`config.mk`:
```
export PLATFORM = asap7
export DESIGN_NAME = imm_extend_pipe
export DESIGN_NICKNAME = d
export VERILOG_FILES = /design/src/rtl/ext_pkg.sv /design/src/rtl/skid_buf.sv /design/src/rtl/imm_extend_pipe.sv
export SDC_FILE = /design/constraint.sdc
export NUM_CORES = 1
export LEC_CHECK = 0
export BUFFER_PORTS_ARGS = -buffer_cell BUFx2_ASAP7_75t_R
export CORE_MARGIN = 1
export CORE_UTILIZATION = 30
export CORNER = BC
export DETAILED_ROUTE_END_ITERATION = 10
export GPL_ROUTABILITY_DRIVEN = 0
export SYNTH_ARGS = -nofsm -noshare
export SYNTH_HDL_FRONTEND = slang
export SYNTH_HIERARCHICAL = 1
export SYNTH_MINIMUM_KEEP_SIZE = 0
export SYNTH_SLANG_ARGS = --single-unit
```
`constraint.sdc`:
```
# times in ps, capacitances in fF
create_clock -name clk -period 228 [get_ports clk]
set_input_delay 11.4 -clock clk [delete_from_list [all_inputs] [get_ports clk]]
set_output_delay 11.4 -clock clk [all_outputs]
set_load 3 [all_outputs]
```
`src/rtl/ext_pkg.sv`:
```
// Immediate-extension modes and the width-generic extension function shared by the pipe and its users.
// Combinational only; no latency, no flow control.
package ext_pkg;

  typedef enum logic [1:0] {
    SIGN   = 2'd0,
    ZERO   = 2'd1,
    UPPER  = 2'd2,
    BRANCH = 2'd3
  } ext_mode_t;

  localparam int EXT_MAX_W = 64;
  typedef logic [EXT_MAX_W-1:0] ext_word_t;

  // imm is zero-padded to EXT_MAX_W; in_w/out_w select the real widths (in_w <= out_w <= EXT_MAX_W).
  function automatic ext_word_t ext_compute(ext_word_t imm, ext_mode_t mode, int in_w, int out_w);
    ext_word_t mask_in;
    ext_word_t mask_out;
    ext_word_t lo;
    ext_word_t sext;
    ext_word_t res;
    logic      sign;
    mask_in  = (ext_word_t'(1) << in_w) - ext_word_t'(1);
    mask_out = (ext_word_t'(1) << out_w) - ext_word_t'(1);
    lo       = imm & mask_in;
    sign     = |(lo & (ext_word_t'(1) << (in_w - 1)));
    sext     = sign ? (lo | ~mask_in) : lo;
    res      = '0;
    case (mode)
      SIGN:    res = sext;
      ZERO:    res = lo;
      UPPER:   res = lo << (out_w - in_w);
      BRANCH:  res = sext << 2;
      default: res = '0;
    endcase
    return res & mask_out;
  endfunction

endpackage

```
`src/rtl/skid_buf.sv`:
```
// Two-entry valid/ready skid buffer; 1-cycle latency, full throughput.
// in_ready is registered (state != FULL) and never looks at out_ready; head holds while stalled.
module skid_buf #(
  parameter int W = 34
) (
  input  logic         clk,
  input  logic         rst_n,
  input  logic         in_valid,
  output logic         in_ready,
  input  logic [W-1:0] in_data,
  output logic         out_valid,
  input  logic         out_ready,
  output logic [W-1:0] out_data
);

  typedef enum logic [1:0] {
    EMPTY = 2'd0,
    ONE   = 2'd1,
    FULL  = 2'd2
  } state_t;

  state_t       state_q, state_d;
  logic [W-1:0] head_q, head_d;
  logic [W-1:0] skid_q, skid_d;
  logic         in_ready_q;
  logic         push;
  logic         pop;

  assign in_ready  = in_ready_q;
  assign out_valid = (state_q != EMPTY);
  assign out_data  = head_q;
  assign push      = in_valid & in_ready_q;
  assign pop       = out_valid & out_ready;

  always_comb begin
    state_d = state_q;
    head_d  = head_q;
    skid_d  = skid_q;
    case (state_q)
      EMPTY: begin
        if (push) begin
          state_d = ONE;
          head_d  = in_data;
        end
      end
      ONE: begin
        if (push && !pop) begin
          state_d = FULL;
          skid_d  = in_data;
        end else if (push && pop) begin
          head_d = in_data;
        end else if (pop) begin
          state_d = EMPTY;
        end
      end
      FULL: begin
        // in_ready is low here, so only the drain side can move.
        if (pop) begin
          state_d = ONE;
          head_d  = skid_q;
        end
      end
      default: state_d = EMPTY;
    endcase
  end

  always_ff @(posedge clk) begin
    if (!rst_n) begin
      state_q    <= EMPTY;
      head_q     <= '0;
      skid_q     <= '0;
      in_ready_q <= 1'b0;
    end else begin
      state_q    <= state_d;
      head_q     <= head_d;
      skid_q     <= skid_d;
      in_ready_q <= (state_d != FULL);
    end
  end

endmodule

```
`src/rtl/imm_extend_pipe.sv`:
```
// Extends an IN_W immediate to OUT_W by mode, registered once through a skid buffer.
// 1-cycle latency, full throughput; in_ready is registered and independent of out_ready.
module imm_extend_pipe
  import ext_pkg::*;
#(
  parameter int IN_W  = 16,
  parameter int OUT_W = 32
) (
  input  logic             clk,
  input  logic             rst_n,
  input  logic             in_valid,
  output logic             in_ready,
  input  logic [IN_W-1:0]  in_imm,
  input  ext_mode_t        in_mode,
  output logic             out_valid,
  input  logic             out_ready,
  output logic [OUT_W-1:0] out_data,
  output ext_mode_t        out_mode
);

  logic [OUT_W-1:0] ext_data;
  logic [OUT_W+1:0] out_pay;

  assign ext_data = OUT_W'(ext_compute(ext_word_t'(in_imm), in_mode, IN_W, OUT_W));

  skid_buf #(
    .W(OUT_W + 2)
  ) u_buf (
    .clk      (clk),
    .rst_n    (rst_n),
    .in_valid (in_valid),
    .in_ready (in_ready),
    .in_data  ({in_mode, ext_data}),
    .out_valid(out_valid),
    .out_ready(out_ready),
    .out_data (out_pay)
  );

  assign out_data = out_pay[OUT_W-1:0];
  assign out_mode = ext_mode_t'(out_pay[OUT_W+1:OUT_W]);

endmodule
```
* After elaboration in Yosys (flattened, before gate mapping) *
Index checks and enable logic that the tools add are counted.
Widths: inputs -> output; s select.

operators by class
  muxes and demuxes = 13
  bitwise operators = 2
  equal/unequal tests = 10
  reduce and logical (&&, ||, !) cells = 9

operator list
  cell                count
  $mux 34             4
  $pmux 32 s4         1
  $pmux 34 s3         1
  $mux 32             1
  $mux 2              5
  $eq 2x2->1 const B  3
  $ne 2x1->1 const B  3
  $pmux 2 s3          1
  $reduce_and 5->1    1
  $eq 2x1->1 const B  2
  $logic_not 2->1     2
  $ne 2x2->1 const B  2
  $reduce_bool 3->1   1
  $and 1x1->1         2
  $logic_and 1x1->1   2
  $reduce_and 2->1    1
  $reduce_bool 2->1   1
  $logic_not 1->1     1

word-level totals
  word-level logic and storage cells = 38
  output and inout port bits = 36
  register bits after elaboration = 71
  input bits = 22

* Logic depth before layout (Yosys ltp) *
  depth after elaboration = 7
  gate-level depth with buffers = 8
  depth with buffers taken out = 6

* Modules after synthesis *
Netlist, hierarchy kept.

modules (own cells, without submodules)
  module           area each (µm²)  sequential area each (µm²)  cells each  times used
  skid_buf         50.622           20.704                      409         1
  imm_extend_pipe  6.503            0.000                       60          1

* Worst setup path before layout *
OpenSTA, ideal clock, no wires.

  kind = register -> register
  start = register u_buf.state_q[1]
  end = register u_buf.head_q[10] (netlist: u_buf/out_data[10])
  stages on the path, launching flop included = 7
  path slack = 44.7 ps
  path buffers = 2
  clock period less this slack = 183.3 ps
  arrival = 168.3 ps
  setup time = 15.0 ps
  path through = DFFHQNx1 -> INVx2 -> BUFx3 -> OR4x2 -> NAND3x2 -> BUFx6f -> AO21x2

on the way
  cells in the longest elaborated chain, start to end = 6
  elaborated cells on any way between the ends = 15

ends and longest elaborated chain
  what                        line            RTL
  start, declared             skid_buf.sv:22  state_t state_q, state_d;
  start signal, assigned      skid_buf.sv:74  state_q <= state_d;
  $reduce_bool 2->1           skid_buf.sv:30  assign out_valid = (state_q != EMPTY);
  $and 1x1->1                 skid_buf.sv:33  assign pop = out_valid & out_ready;
  $logic_not 1->1             skid_buf.sv:47  if (push && !pop) begin
  $logic_and 1x1->1           skid_buf.sv:47
  $ne 2x2->1 (no line)        -
  $reduce_and 5->1 (no line)  -
  end signal, assigned        skid_buf.sv:70  head_q <= '0;
  end signal, assigned        skid_buf.sv:75  head_q <= head_d;
  end, declared               skid_buf.sv:23  logic [W-1:0] head_q, head_d;

Several ways; a longest one is shown, not always the timed one.
A chain may end at the register's enable or synchronous reset.

* Worst setup path after layout *
  start = register u_buf.state_q[1]
  end = register u_buf.head_q[31] (netlist: u_buf/out_data[31])

Same word-level chain as after synthesis.

==> flow_metrics.env <==
export IMPL_clockBufferDepth=2
export IMPL_postLayoutCellArea_sq_um=63.5
export IMPL_n_fill_cell=946
export IMPL_synth_area_leaders="DFFHQNx1, OA211x2, AO21x1"
export IMPL_grt_usage=0.0641
export IMPL_sequentialPowerShare=0.468
export IMPL_p_int_uw=793
export IMPL_cts_made_buffers=9
export IMPL_synthDistinctLibCells=27
export IMPL_dieWidth_um=15.8
export IMPL_hold_viol_final=0
export IMPL_synth_seq_cells=71
export IMPL_dp_hpwl_um=893
export IMPL_vias=4422
export IMPL_synth_warnings=33
export IMPL_final_max_slew_viol_count=0
export IMPL_clock_sinks=71
export IMPL_syn_nets=491
export IMPL_critPathTopFamily="buffers and inverters"
export IMPL_syn_area_per_cell_sq_um=0.122
export IMPL_wl_per_cell_um=2.11
export IMPL_placed_area_sq_um=61.2
export IMPL_synth_top_area_share=0.362
export IMPL_path_cells="INVx2 > BUFx3 > NAND2x1 > BUFx3 > OA211x2 > AO21x2"
export IMPL_wl_um=1300
export IMPL_start_util=0.307
export IMPL_comb_power_share=0.197
export IMPL_antenna_cells=0
export IMPL_grt_pass1_vias=4078
export IMPL_min_period_over_period=0.910
export IMPL_fmax_mhz=4820
export IMPL_syn_area_sq_um=57.1
export IMPL_path_common_cell="BUFx3"
export IMPL_vias_per_cell=7.21
export IMPL_setup_viol=0
export IMPL_crit_slowest_cell="DFFHQNx1"
export IMPL_worstPathArrival_ps=247
export IMPL_overflow=0
export IMPL_status="completed"
export IMPL_firstDrtPassIters=3
export IMPL_drive_above_1_share=0.429
export IMPL_skew_ps=2.93
export IMPL_clock_latency_ps=47
export IMPL_yosys_area_top_type="DFFHQNx1"
export IMPL_ir_drop_uv=4140
export IMPL_crit_buf_inv=3
export IMPL_period_needed_ps=207
export IMPL_synth_common_cells="INVx1, DFFHQNx1, OA211x2"
export IMPL_p_sw_uw=288
export IMPL_path_max_fanout=35
export IMPL_synth_flop_cell="DFFHQNx1"
export IMPL_hold_class="in -> reg"
export IMPL_finalPower_mw=1.08
export IMPL_cp_start_kind="flip-flop"
export IMPL_powerDensity_nw_per_um2=17000
export IMPL_grt_max_degree=43
export IMPL_htree_num_levels=3
export IMPL_drc=0
export IMPL_seq_area_frac_synth=0.362
export IMPL_endpoint_kind="flip-flop"
export IMPL_drv_cap=0
export IMPL_grt_pass1_wl_um=2030
export IMPL_worst_pin_slew_ps=79.9
export IMPL_die_h_um=15.8
export IMPL_slew_headroom=0.750
export IMPL_core_sq_um=186
export IMPL_areaGrowthSynthToFinish_pct=11.2
export IMPL_cp_required_ps=268
export IMPL_ios=58
export IMPL_clk_pin_slew_ps=17
export IMPL_path_class="reg -> reg"
export IMPL_clkPwrFrac=0.334
export IMPL_p_sw_frac=0.267
export IMPL_cts_resized=0
export IMPL_layout_nets=530
export IMPL_dr_first_iter_drc_count=100
export IMPL_synthCells=469
export IMPL_tritoncts="done"
export IMPL_cts_root_buffer="BUFx4"
export IMPL_fin_tns_setup_ps=0
export IMPL_rows=50
export IMPL_synthArstFlopShare=0
export IMPL_ant_nets=0
export IMPL_rsz0062_at_grt="false"
export IMPL_synth_most_common_cell="INVx1"
export IMPL_power_leakage_nw=40.1
export IMPL_io_buffers=57
export IMPL_max_stage_delay_ps=49
export IMPL_die_area_sq_um=250
==> routing by layer <==
layer / GRT usage / vias up / routed length (um)
M6: 0 / 0 / 0
M2: 0.152 / 2414 / 546
M5: 0.0241 / 0 / 45
M7: 0 / - / 0
M4: 0.0167 / 47 / 93
M3: 0.121 / 219 / 611
M1: - / 1742 / -
==> stage by stage <==
| step | std cells | hold WS [ps] | setup WS, ps | util |
|---|---|---|---|---|
| floorplan | 469 | 12.5 | 44.7 | - |
| global placement | 591 | 31.3 | 30.5 | 0.329 |
| detailed placement | 591 | 30.4 | 27.8 | 0.329 |
| CTS | 610 | 0.563 | 30.8 | 0.341 |
| global route | 613 | 0.585 | 20.0 | 0.342 |
| finish | 613 | 3.45 | 20.6 | 0.342 |
==> layout make-up <==
type | count | area [sq um] | area share
flip-flops and latches | 71 | 20.7 | 0.326
clock inverters | 1 | 0.0729 | 0.00115
clock buffers | 15 | 1.81 | 0.0285
repair buffers | 79 | 6.17 | 0.0971
multi-input cells | 271 | 28.4 | 0.448
inverters | 76 | 3.43 | 0.0539
well taps | 100 | 2.92 | 0.0459
==> what timing repair did <==
item | in CTS | in global routing
hold buffers | 3 | 3
setup buffers | 0 | 0
endpoints found under the hold margin | 3 | 2
==> worst reg2reg max path, delay by kind of cell, from the launching register on <==
kind                   cells  stage delay, ps
buffers and inverters      3              72
AOI/OAI and AO/OA          2              51
DFF                        1              49
and+or+nand+nor            1              29
==> flip-flops by register name, summed over array words and instances, names as in the netlist <==
| signal | flops |
|---|---|
| u_buf/out_data | 34 |
| u_buf/state_q | 2 |
| u_buf/skid_q | 34 |
| u_buf/in_ready | 1 |
==> power by group through the flow <==
| stage | sequential [mW] | combinational, mW | clock (mW) |
|---|---|---|---|
| floorplan | 0.523 | 0.176 | 0 |
| global placement | 0.524 | 0.210 | 0 |
| detailed placement | 0.524 | 0.211 | 0 |
| CTS | 0.507 | 0.213 | 0.365 |
| global route | 0.507 | 0.223 | 0.379 |
| finish | 0.507 | 0.214 | 0.361 |
==> cell families after synthesis <==
logic type	Yosys count	synth area share
simple gates	86	0.157
flops	71	0.362
compound gates	185	0.341
buf+inv	127	0.140
==> cells in the final DEF (no fill, tap or decap), types with 2 or more instances in the layout <==
cell type  instances
BUFx12             2
INVx3              2
OA211x2           69
OA21x2             3
OR3x1              2
AO22x1            14
BUFx2             64
AO21x1            58
BUFx6f             3
BUFx4f             3
DFFHQNx1          71
AND5x1            34
INVx1             73
BUFx4              9
AND2x2             5
AO21x2            40
BUFx3             13
NAND2x1           37
==> final timing paths <==
path                    start            endpoint  slack (ps)  depth (start not counted)
min reg2reg   u_buf/skid_q[7]     u_buf/skid_q[7]          57                          2
min                 in_imm[1]     u_buf/skid_q[1]           3                          3
max          u_buf/state_q[1]  u_buf/out_data[31]          21                          6
max reg2reg  u_buf/state_q[1]  u_buf/out_data[31]          21                          6
Note: power is estimated with default switching activity, not from simulation.
